[config.mk]
export PLATFORM = ihp-sg13g2
export DESIGN_NAME = sat_counter
export DESIGN_NICKNAME = d
export VERILOG_FILES = /design/src/rtl/commit_checker_sat_counter.sv
export SDC_FILE = /design/constraint.sdc
export NUM_CORES = 1
export LEC_CHECK = 0
export BUFFER_PORTS_ARGS = -buffer_cell sg13g2_buf_2
export CAP_MARGIN = 20
export CORE_AREA = 17 17 80 83
export DETAILED_ROUTE_END_ITERATION = 7
export DIE_AREA = 0 0 97 100
export RECOVER_POWER = 25
export SETUP_SLACK_MARGIN = 0.15
export SYNTH_ARGS = -nofsm -noshare
export SYNTH_HDL_FRONTEND = slang
export SYNTH_SLANG_ARGS = --single-unit
export TNS_END_PERCENT = 5
[constraint.sdc]
create_clock -name clk -period 0.9 [get_ports clk]
set_input_delay 0.18 -clock clk [delete_from_list [all_inputs] [get_ports clk]]
set_output_delay 0.18 -clock clk [all_outputs]
set_load 0.02 [all_outputs]
[src/rtl/commit_checker_sat_counter.sv]
// Up-counter with synchronous reset, synchronous clear and enable; sticks at all-ones.
module sat_counter #(
  parameter int WIDTH = 8
) (
  input  logic             clk,
  input  logic             rst,
  input  logic             clr,
  input  logic             en,
  output logic [WIDTH-1:0] cnt
);

  // count register: clear wins over enable, increment stops at all-ones
  always_ff @(posedge clk) begin
    if (rst) begin
      cnt <= {WIDTH{1'b0}};
    end else if (clr) begin
      cnt <= {WIDTH{1'b0}};
    end else if (en && (cnt != {WIDTH{1'b1}})) begin
      cnt <= cnt + {{(WIDTH-1){1'b0}}, 1'b1};
    end else begin
      cnt <= cnt;
    end
  end

endmodule

### Word-level counts from Yosys, hierarchy flattened

Index checks and enable logic that the tools add are counted.

* $add $sub $neg: 1
* eq/ne operators: 1
* reductions and logical operators: 2

Operator list (number)
* adder 8 x 1 -> 8 bit (second input constant): 1
* != test 8 bit (second input constant): 1
* OR reduction 2 bit: 1
* logical AND 1 bit: 1

* register bits after elaboration: 8

### Longest topological paths before layout

Gate-level depths: netlist of run 1.

* word-level depth: 2
* mapped depth: 4
* depth with buffers taken out: 3

### Worst setup path before layout of run 1

No wires, ideal clock.

* path kind: register to register
* start: reg cnt[2]
* end: reg cnt[6]
* stages on the path, launching flop included: 4
* buffers on the path: 0
* library setup time: 0.122 ns
* data required time: 0.778 ns
* path slack: 0.098 ns
* data arrival time: 0.680 ns
* cells stage by stage: dfrbpq_1 -> and4_1 -> and4_1 -> nor3_1

* cells in the longest elaborated chain, start to end: 2
* elaborated cells on any way between the ends: 3
* those cells by class: add/sub: 1; eq/ne: 1; reduce/logical: 1

RTL lines
* start: declaration: line 9 `output logic [WIDTH-1:0] cnt`
* start signal: assignment: line 15 `cnt <= {WIDTH{1'b0}};`
* start signal: assignment: line 17 `cnt <= {WIDTH{1'b0}};`
* start signal: assignment: line 19 `cnt <= cnt + {{(WIDTH-1){1'b0}}, 1'b1};`
* parallel branches: the longest is 2 deep, another holds adder 8 x 1 -> 8 bit

Parallel ways; which one is timed is not known.
A chain may end at the register's enable or synchronous reset.

### Worst setup path after layout of run 1

* start: reg cnt[5]
* end: reg cnt[6]

The elaborated chain is that of the path after synthesis.

==> reports/summary.md, run 1 <==
The run finished with clean final reports. The number of antenna diodes in the final layout is 0. The basic-gate share of the synthesized area counting and, or, nand and nor cells is 31.2%. Path class of the lowest-slack min-delay path: input pin to flip-flop. The register with the most flip-flops in the layout has 8 of them. The slew at the pin closest to its max-slew limit was 121 ps. Setup violations remaining at the end of the flow were counted as 0. The run gives 50.7% as the share of synthesized area occupied by flip-flops and latches.

Clock tree synthesis selected as its root buffer the cell sg13g2_buf_2. The average via count per standard cell is 5.11. The standby leakage power was 170 nW. The critical path goes through and4_2 -> and4_1 -> nor3_1. For the count of hold-fix buffers inserted at cts, the log shows 0.

For the detailed-route wire length, the log shows 1.43 mm. The completed layout was analyzed and its total power is 0.660 mW. The post-synthesis cell type count was 16; the number of tapcells was 0.

The setup clock skew after layout came out at 4.96 ps. In this run, synthesis produced a sequential element count of 8. Measured against the total synthesized area, the mux share comes to 0%.

The clock-pin slew on the worst setup and hold paths came out at 50 ps. The worst endpoint data arrival time came out at 780 ps. The dominant combinational cell family by area after synthesis was simple AND/OR/NAND/NOR gates. The average instance in the mapped netlist occupies 16.8 sq um. The type of destination of the critical path was a flip-flop. The tools report the kind of launch point of the worst setup path as a flip-flop. Across all layers, the routed design uses 409 vias. Maximum number of pins on one net before global-route repair: 9. Clock tree synthesis found a total of 8 sinks. The commonest non-fill, non-tap cell in the layout was sg13g2_buf_1.

In this run the deepest clock path goes through 2 buffers. Setup repair after global routing could not meet its margin everywhere. Grouping stages by cell kind, the critical path spends the most delay in simple AND/OR/NAND/NOR gates. Final weighted congestion in routability-driven placement: 0.460. The synthesis warning total is 1, and the die outline area is 9700 sq um. The height of the die works out to 100 microns. The required time of the critical path is 940 ps. The count of nets left with antenna violations once routing finished came out at 0. The run gives 2 as the detailed-router iteration count before antenna repair. The final count of pins violating max slew was 0; the highest cell delay on the worst timing path was 210 ps.

The maximum level of the CTS H-tree came out at 1. In the synthesized netlist, the number of instances is 46. The standard cell with the maximum stage delay on the critical path is sg13g2_dfrbpq_2.

TritonCTS built the clock tree. The total global-route track usage was 2.14%; the maximum fanout count along the critical path was 5. 12 I/O pins were placed. The timing-limited maximum frequency came out at 1350 MHz. Leaving out fill and tap cells, the most frequent cells in the layout are 18 x sg13g2_buf_1, 10 x sg13g2_buf_2, 8 x sg13g2_dfrbpq_2, 8 x sg13g2_tiehi, 6 x sg13g2_nor3_1. The largest registers in the layout are cnt: 8 flops. The violation count after the first detailed-routing iteration came out at 32. Counting the fill cells in the layout gives 273. The clock latency at the later pin of the worst-skew pair is 150 ps, and the area fraction in compound gates after synthesis is 12.4%. Buffers placed on the I/O ports in this run total 11. The first global-routing pass estimated 2.17 mm of wire. After floorplanning, the core was sized to cover 3770 sq um. The tools report the max-cap violation count as 0. The critical path is of the flip-flop to flip-flop type. Number of global-route vias before repair: 387.

The total negative setup slack came out at 0 ps. The worst IR drop on VDD is 0.00189 V. The max-fanout violation count is 0, and the number of standard-cell rows in the floorplan is 16.

The run gives 1.07 mm as the HPWL after detailed placement. The initial antenna violation count is 0. The total overflow left after global routing is 0.

For the final count of hold timing violations, the log shows 0. For this run, design rule violations remaining after detail routing come to 0. Dividing the final minimum period by the clock period gives 82.3%. The run gives 85 as the number of nets in the final layout. The average detailed-routed wire length per instance works out to 17.9 microns. cnt holds more flip-flops than any other register. The synthesis-to-layout area growth is 37.8%.

CTS buffer count: 3. Count of buffer and inverter cells on the critical path: 0. In this run the tightest slew margin relative to its limit is 95.2%. The minimum clock period came out at 741 ps. From left edge to right edge, the die measures 97 microns. Fraction of layout instances using a drive strength above 1: 30.0%. The mapped netlist covers 773 sq um. Once the floorplan was initialized, standard cells occupied 20.5% of the core. Summing the areas of all xor and xnor instances in the mapped netlist gives 0% of the synthesized area. In this run the power density over the cells is 620 nW/um^2.
## cell usage after synthesis
library cell / count / area (sq um)
sg13g2_dfrbpq_1: 8 / 392
sg13g2_a21oi_1: 7 / 63.5
sg13g2_nor3_1: 6 / 54.4
sg13g2_and3_1: 4 / 50.8
sg13g2_nand3_1: 4 / 36.3
sg13g2_and4_1: 3 / 43.5
sg13g2_and2_1: 2 / 18.1
sg13g2_nand2_1: 2 / 14.5
sg13g2_nor2_1: 2 / 14.5
sg13g2_o21ai_1: 2 / 18.1
sg13g2_a21oi_2: 1 / 14.5
sg13g2_buf_1: 1 / 7.26
sg13g2_buf_8: 1 / 23.6
sg13g2_inv_1: 1 / 5.44
sg13g2_or2_1: 1 / 9.07
sg13g2_tiehi: 1 / 7.26
## power breakdown
part           internal (mW)  switching (mW)
Sequential             0.484         0.00172
Combinational        0.00715          0.0135
Clock                 0.0782          0.0750
## per-stage QoR
| stage | hold WS [ps] | utilization [%] | setup slack [ps] | cell area (sq um) | std cells |
|---|---|---|---|---|---|
| after detailed placement | 304 | 24.1 | 58.3 | 911 | 63 |
| after CTS | 232 | 25.9 | 140 | 978 | 69 |
| after global placement | 305 | 24.1 | 75.4 | 911 | 63 |
| after global routing | 244 | 28.2 | 122 | 1070 | 80 |
| after floorplan | 304 | - | 144 | 833 | 53 |
| final | 236 | 28.2 | 159 | 1070 | 80 |
## per-layer routing
layer	wire, microns	GRT usage, %	up-vias
Metal1	-	-	233
Metal2	763	5.65	173
Metal3	640	3.27	3
Metal4	25	0	0
Metal5	0	0	-
## worst reg2reg max path, delay by kind of cell (launching register included)
family / cells / stage delay [ps]
and+or+nand+nor: 3 / 410
DFF: 1 / 210
## cell type report
class | count | area [sq um] | share of cell area [%]
Sequential cell | 8 | 406 | 38.2
Multi-Input combinational cell | 34 | 350 | 32.9
Timing Repair Buffer | 25 | 210 | 19.8
Tie cell | 8 | 58.1 | 5.45
Clock buffer | 4 | 34.5 | 3.24
Inverter | 1 | 5.44 | 0.511
## path summary, 6_finish.rpt
check        slack, ps  depth (start not counted)   start      to
max                160                          3  cnt[5]  cnt[6]
min                240                          4     clr  cnt[2]
max reg2reg        160                          3  cnt[5]  cnt[6]
min reg2reg        310                          2  cnt[5]  cnt[5]
## cells by family after synthesis
group / count (synthesis)
AND/OR/NAND/NOR: 24
AO/OA/AOI/OAI: 10
flip-flops: 8
buffers and inverters: 3
other: 1
## timing repair
action,in CTS,in global routing
gates resized for setup,4,4
pin swaps,1,6
endpoints found under the setup margin,7,8
hold endpoints to repair,0,0
setup buffers,2,11
No activity file was read; power rests on OpenSTA's default activity.
==> run 2, diff against run 1 <==
clock period = 0.8 ns   (was 0.9 ns; I/O delays follow)
==> run 2 against run 1 <==
Combinational power increased by 30%. Routed wire length increased by 3.0%. Final area increased by 1.7%. Total power increased by 13%. Flip-flop and latch count unchanged. Clock-buffer cell count unchanged. Critical path depth increased by 1. Critical path type unchanged.
==> reports/summary.md, run 2 (synthesis results as in run 1) <==
The run finished with clean final reports. Timing would allow up to 1340 MHz. The multi-input combinational cells in the finished layout cover a total of 361 sq um. Hold is met by 216 ps. In this run the critical register-to-register path is captured at cnt[5]. The critical path is of the flip-flop to flip-flop type. During placement, the flow inserted port buffers numbering 11. At the end of the flow the core is filled with cells to 28.7%. The tree is rooted in a sg13g2_buf_2. In this run the count of I/O pins placed on the die edge is 12. The analysis attributes to net switching a power of 0.103 mW. Along the worst hold path, the cell count comes to 4. Counting every sink on the clock net gives 8. The slew at the pin closest to its max-slew limit is 149 ps.

The top cell types in the final layout, fill and taps aside, are 13 x sg13g2_buf_2, 9 x sg13g2_buf_1, 8 x sg13g2_tiehi, 7 x sg13g2_a21oi_1, 7 x sg13g2_dfrbpq_2. The Metal2 routing resource usage after global routing came out at 5.38%. TritonCTS built the clock tree.

The global routing Metal3 resource utilization is 4.33%, and the total congestion overflow is 0. The worst setup path is captured at a flip-flop. The tool flagged a number of max-cap violations equal to 0.

Clock-pin slew was measured on the worst setup and hold paths at 50 ps. The run gives 0 as the remaining routing DRC violations. Clock tree synthesis inserted a total of 3 buffers.

The run gives 1.47 mm as the detailed-route wire length. In the final design database the tool counted 81 nets. The region available for standard cell placement spans 3770 sq um.

The tools report the number of global-route vias before repair as 402. Summed over all cells, the static leakage comes to 170 nW. The tools report the share of power burned in combinational logic as 3.6%. Relative max-transition margin: 94.1%. The final count of pins violating max slew came out at 0.

Tracing the worst setup path back leads to its startpoint at cnt[1]. In the final layout, the registers with the most flip-flops are cnt: 8 flops. The total negative setup slack came out at 0 ps. In this run, the number of DRC markers left after iteration 0 of detailed routing was 16.

The tools report the initial antenna violation count as 0. The tools report the number of vias after detailed routing as 405. For this design the ratio of total power to cell area is 688 nW/um^2. The repair_antennas step left the layout with diodes totalling 0. The tools report the max-fanout violation count as 0.

Detailed placement finished with a half-perimeter wire length of 1.19 mm. The required time of the critical path is 830 ps. The share of the cycle needed by the critical path after routing is 93.1%, and the number of tapcells is 0. The design draws 0.746 mW. Global routing used 2.40% of the available tracks across all layers.

Number of cells on the worst reg-to-reg path: 4. Setup repair after global routing could not meet its margin everywhere. For the worst setup path, the data arrival time is 780 ps. The run gives 6.34 ps as the setup clock skew after layout.

Commonest non-fill, non-tap cell in the layout: sg13g2_buf_2. The floorplan step defined a die boundary enclosing 9700 sq um. The minimum clock period was 745 ps; the height of the die was 100 microns. The maximum level of the CTS H-tree is 1. The startpoint identified for the worst register-to-register timing path is cnt[1]. The Metal4 layer usage reported by global route came out at 0%.

The initial utilization of the core area, before any placement, comes to 20.5%. The internal power of the cells was 0.642 mW. After detailed routing, the number of vias per cell comes to 5.33. No sink is reached through more buffers than the 2 on the longest clock path.

The worst-case IR drop observed on VDD is 0.00303 V. The final count of hold timing violations was 0; the final weighted congestion in routability-driven placement was 0.471. The initialized floorplan defines 16 standard-cell rows. Routing layer with the top usage in global route: Metal2. The critical path ends at cnt[5]. The switching part of the total was 13.8%.

The sequential cells in the finished layout cover a total of 405 sq um. Setup violations remaining at the end of the flow were counted as 0. The layout has 270 filler cells.

The kind of launch point of the worst setup path was a flip-flop. The startpoint identified for the worst hold timing path is clr. The tools report the maximum number of pins on one net before global-route repair as 7. The share of total power in sequential cells was 73.2%; the die boundary width was 97 microns.

In this run the worst path has a maximum fanout of 5. The register with the highest flop count was cnt. For the clock latency at the later pin of the worst-skew pair, the log shows 150 ps.

Path class of the lowest-slack min-delay path: input pin to flip-flop. Setup slack on the worst reg-to-reg path comes out at 50 ps. The fraction of layout instances using a drive strength above 1 was 38.2%; the detailed-router iteration count before antenna repair was 4. Once detail routing completed, the nets flagged for antenna violations numbered 0.

Dividing the detail-routed wire length by the instance count gives 19.4 microns. The register with the most flip-flops in the layout has 8 of them. The synthesis-to-layout area growth is 40.1%, and the proportion of power drawn by the clock network is 23.3%.

The run gives 2.42 mm as the wire length of the first global-routing pass.
run 2: stage by stage:
step	area [sq um]	std cells	worst slack [ps]
floorplan	836	53	62.2
global placement	958	69	38.9
detailed placement	958	69	14.1
CTS	1070	76	63.8
global route	1080	76	14.0
finish	1080	76	54.9
run 2: worst min path at each step:
stage / to / slack, ps
2_1_floorplan: cnt[0] / 280
3_3_place_gp: cnt[5] / 300
3_5_place_dp: cnt[5] / 300
4_1_cts: cnt[0] / 210
5_1_grt: cnt[0] / 210
6_report: cnt[0] / 220
run 2: worst max-delay path, cell delays in order (launching register included):
cell             delay, ps
sg13g2_dfrbpq_2        190
sg13g2_and3_2          180
sg13g2_buf_2           100
sg13g2_and3_1          120
sg13g2_nor3_2           40
run 2: power groups by stage:
stage	clock network [mW]	logic (mW)	registers, mW
detailed placement	0	0.0234	0.554
floorplan	0	0.0107	0.556
global placement	0	0.0236	0.554
CTS	0.181	0.0260	0.545
finish	0.173	0.0268	0.545
global route	0.205	0.0295	0.544
run 2: repair_timing:
action                                  4_1_cts  5_1_grt
setup buffers                                 3        0
hold buffers                                  0        0
pin swaps                                     5        3
gates resized for setup                       8        4
endpoints found under the setup margin       11       16
run 2: layout make-up:
cell class	count	share of cell area (%)
clock buffers	4	3.18
inverters	1	0.503
multi-input cells	34	33.3
flip-flops and latches	8	37.4
tie cells	8	5.36
repair buffers	21	20.3
run 2: routing by layer:
metal,vias up,share of wire (%),wire (microns)
Metal1,226,-,-
Metal2,173,51,757
Metal3,6,48,703
Metal4,0,0.75,11
Metal5,-,0,0
==> run 3, diff against run 2 <==
CTS_BUF_LIST = sg13g2_buf_2   (was not set)
==> run 3 against run 2 <==
Maximum frequency is essentially flat. Global-route usage is the same. Sequential share of layout area grew 0.19 points. Total power grew 1.5%. First-iteration DRC count shrank 13%. Clock power grew 7%. Sequential power is essentially flat. Die area is the same. Register-to-register slack is essentially flat. Flip-flop and latch count is the same. Critical endpoint unchanged.
==> reports/summary.md, run 3 (synthesis results as in run 1) <==
The run gives 0 as the final count of hold timing violations. The run gives 414 as the number of vias after detailed routing. The initial antenna violation count was 0. The number of standard-cell rows in the floorplan came out at 16. The logs give 0 for the total congestion overflow and 0 for the max-cap violation count. Derived from the worst setup path, the maximum achievable clock frequency is 1340 MHz. Along the worst path, the maximum fanout reaches 5. For this block, wires on Metal2 add up to 755 microns. The violation count after the first detailed-routing iteration is 14. The library cell used most frequently in the layout, excluding fill and tap cells, is sg13g2_buf_2.

The die boundary width works out to 97 microns. Summed over all nets, the half-perimeter wirelength after detailed placement is 1.19 mm. In the finished design, the share of the clock period the worst path needs comes to 93.1%. The number of tapcells was 0. The clock reaches the later pin of the worst-skew pair after 160 ps. For the number of global-route vias before repair, the log shows 410. For this configuration, the core starts out at a cell density of 20.5%. In this run the worst hold path is classified as input pin to flip-flop. Across the VDD grid, the largest voltage drop is 0.00305 V.

STA classifies the critical path endpoint as a flip-flop. The final count of pins violating max slew came out at 0. The classification of the worst setup path was flip-flop to flip-flop.

The number of clock buffers added by TritonCTS is 3. The total negative setup slack is 0 ps. The slew at the pin closest to its max-slew limit was 138 ps; the average detailed-routed wire length per instance was 19.3 microns. The first global-routing pass estimated 2.43 mm of wire.

The routed design has 1.47 mm of wire. The final weighted congestion in routability-driven placement is 0.471. The run gives 2.40% as the total global-route track usage.

The worst endpoint data arrival time came out at 780 ps. In the layout the commonest cells are 14 x sg13g2_buf_2, 8 x sg13g2_tiehi, 8 x sg13g2_buf_1, 7 x sg13g2_a21oi_1, 7 x sg13g2_dfrbpq_2. Subtracting the final worst setup slack from the clock period gives 745 ps. Summing all flip-flop and latch instances after layout gives 405 sq um. The maximum number of pins on one net before global-route repair is 7, and the fraction of layout instances using a drive strength above 1 is 38.2%. The area used by multi-input combinational logic was 354 sq um; the standby leakage power was 171 nW. In the final layout, the registers with the most flip-flops are cnt: 8 flops.

The setup slack of the most critical reg-to-reg path came out at 60 ps. The tools report the maximum level of the CTS H-tree as 1. The relative max-transition margin was 94.5%.

The run gives 4 microns as the detailed-routed wire length on Metal4. The flow ran to the end, and the final reports show no timing, DRC or antenna violations. The repair_antennas step left the layout with diodes totalling 0. TritonCTS built the clock tree. The clock passes through at most 2 buffers. The worst hold path begins at clr. The worst path meets setup with 55.1 ps of slack. The final layout contains 81 nets. The count of final setup violators is 0, and the detailed-router iteration count before antenna repair is 4. The die is 100 microns tall. The clock-pin slew on the worst setup and hold paths is 50 ps, and the area of the core is 3770 sq um.

Worst reg2reg path startpoint: cnt[1]. The detail route stage leaves a number of antenna-violating nets equal to 0. The die covers 9700 sq um. STA classifies the critical path startpoint as a flip-flop. At the worst endpoint, the required time is 830 ps. In this run the tool buffered the top-level ports with 11 buffer cells.

Before CTS, the worst setup slack after placement is 14.1 ps. The final core utilization was 28.6%; the max-fanout violation count was 0. The run gives 12 as the top-level I/O count. Hold repair after CTS inserted 0 buffers.

The tools report the wire length on Metal3 as 705 microns. The synthesis-to-layout area growth works out to 39.4%. The register with the highest flop count was cnt.

Clock tree synthesis selected as its root buffer the cell sg13g2_buf_2. Average via count per standard cell: 5.45. Tracing the worst setup path back leads to its startpoint at cnt[1]. Power spread over the standard cell area amounts to 702 nW/um^2.

The logs give 271 for the number of filler instances in the final layout and 8.14 ps for the setup clock skew after layout. Clock tree synthesis found a total of 8 sinks. Setup repair after global routing could not meet its margin everywhere.

For the remaining routing DRC violations, the log shows 0. The number of flip-flops under the largest register name works out to 8.
[run 3: changes by cell type in the layout (fill, tap and decap cells not counted)]
cell,previous run,this run
sg13g2_buf_1,9,8
sg13g2_nor3_1,3,4
sg13g2_nor3_2,3,2
sg13g2_buf_2,13,14
[run 3: layer usage]
metal,up-vias,GRT usage [%],part of all wire (%)
Metal5,-,0,0
Metal4,0,0,0.27
Metal3,4,4.33,48
Metal2,184,5.38,52
Metal1,226,-,-
[run 3: final cells by class]
type,instances,share of cell area (%)
tie cells,8,5.39
clock buffers,4,3.37
flip-flops and latches,8,37.5
repair buffers,21,20.4
inverters,1,0.505
multi-input cells,34,32.8
[run 3: critical path: stages (launching register included)]
cell	delay, ps
sg13g2_dfrbpq_2	190
sg13g2_and3_2	180
sg13g2_buf_2	100
sg13g2_and3_1	120
sg13g2_nor3_2	40
[run 3: final timing paths]
check / end / cells after the start
min reg2reg: cnt[5] / 2
max reg2reg: cnt[5] / 4
max: cnt[5] / 4
min: cnt[2] / 4
[run 3: through the flow]
| step | power (mW) | area (sq um) | cells | hold WS (ps) |
|---|---|---|---|---|
| global route | 0.787 | 1080 | 76 | 216 |
| floorplan | 0.567 | 836 | 53 | 284 |
| detailed placement | 0.578 | 958 | 69 | 302 |
| global placement | 0.578 | 958 | 69 | 303 |
| finish | 0.757 | 1080 | 76 | 214 |
| CTS | 0.763 | 1070 | 76 | 213 |
[run 3: what timing repair did]
item / CTS / global route
resized for setup: 7 / 4
hold endpoints to repair: 0 / 0
pin swaps: 4 / 3
setup buffers: 3 / 0
endpoints found under the setup margin: 11 / 16
[run 3: report_power, final]
part / internal [mW] / switching [mW]
sequential: 0.545 / 0.000866
combinational: 0.00965 / 0.0165
clock: 0.0978 / 0.0873
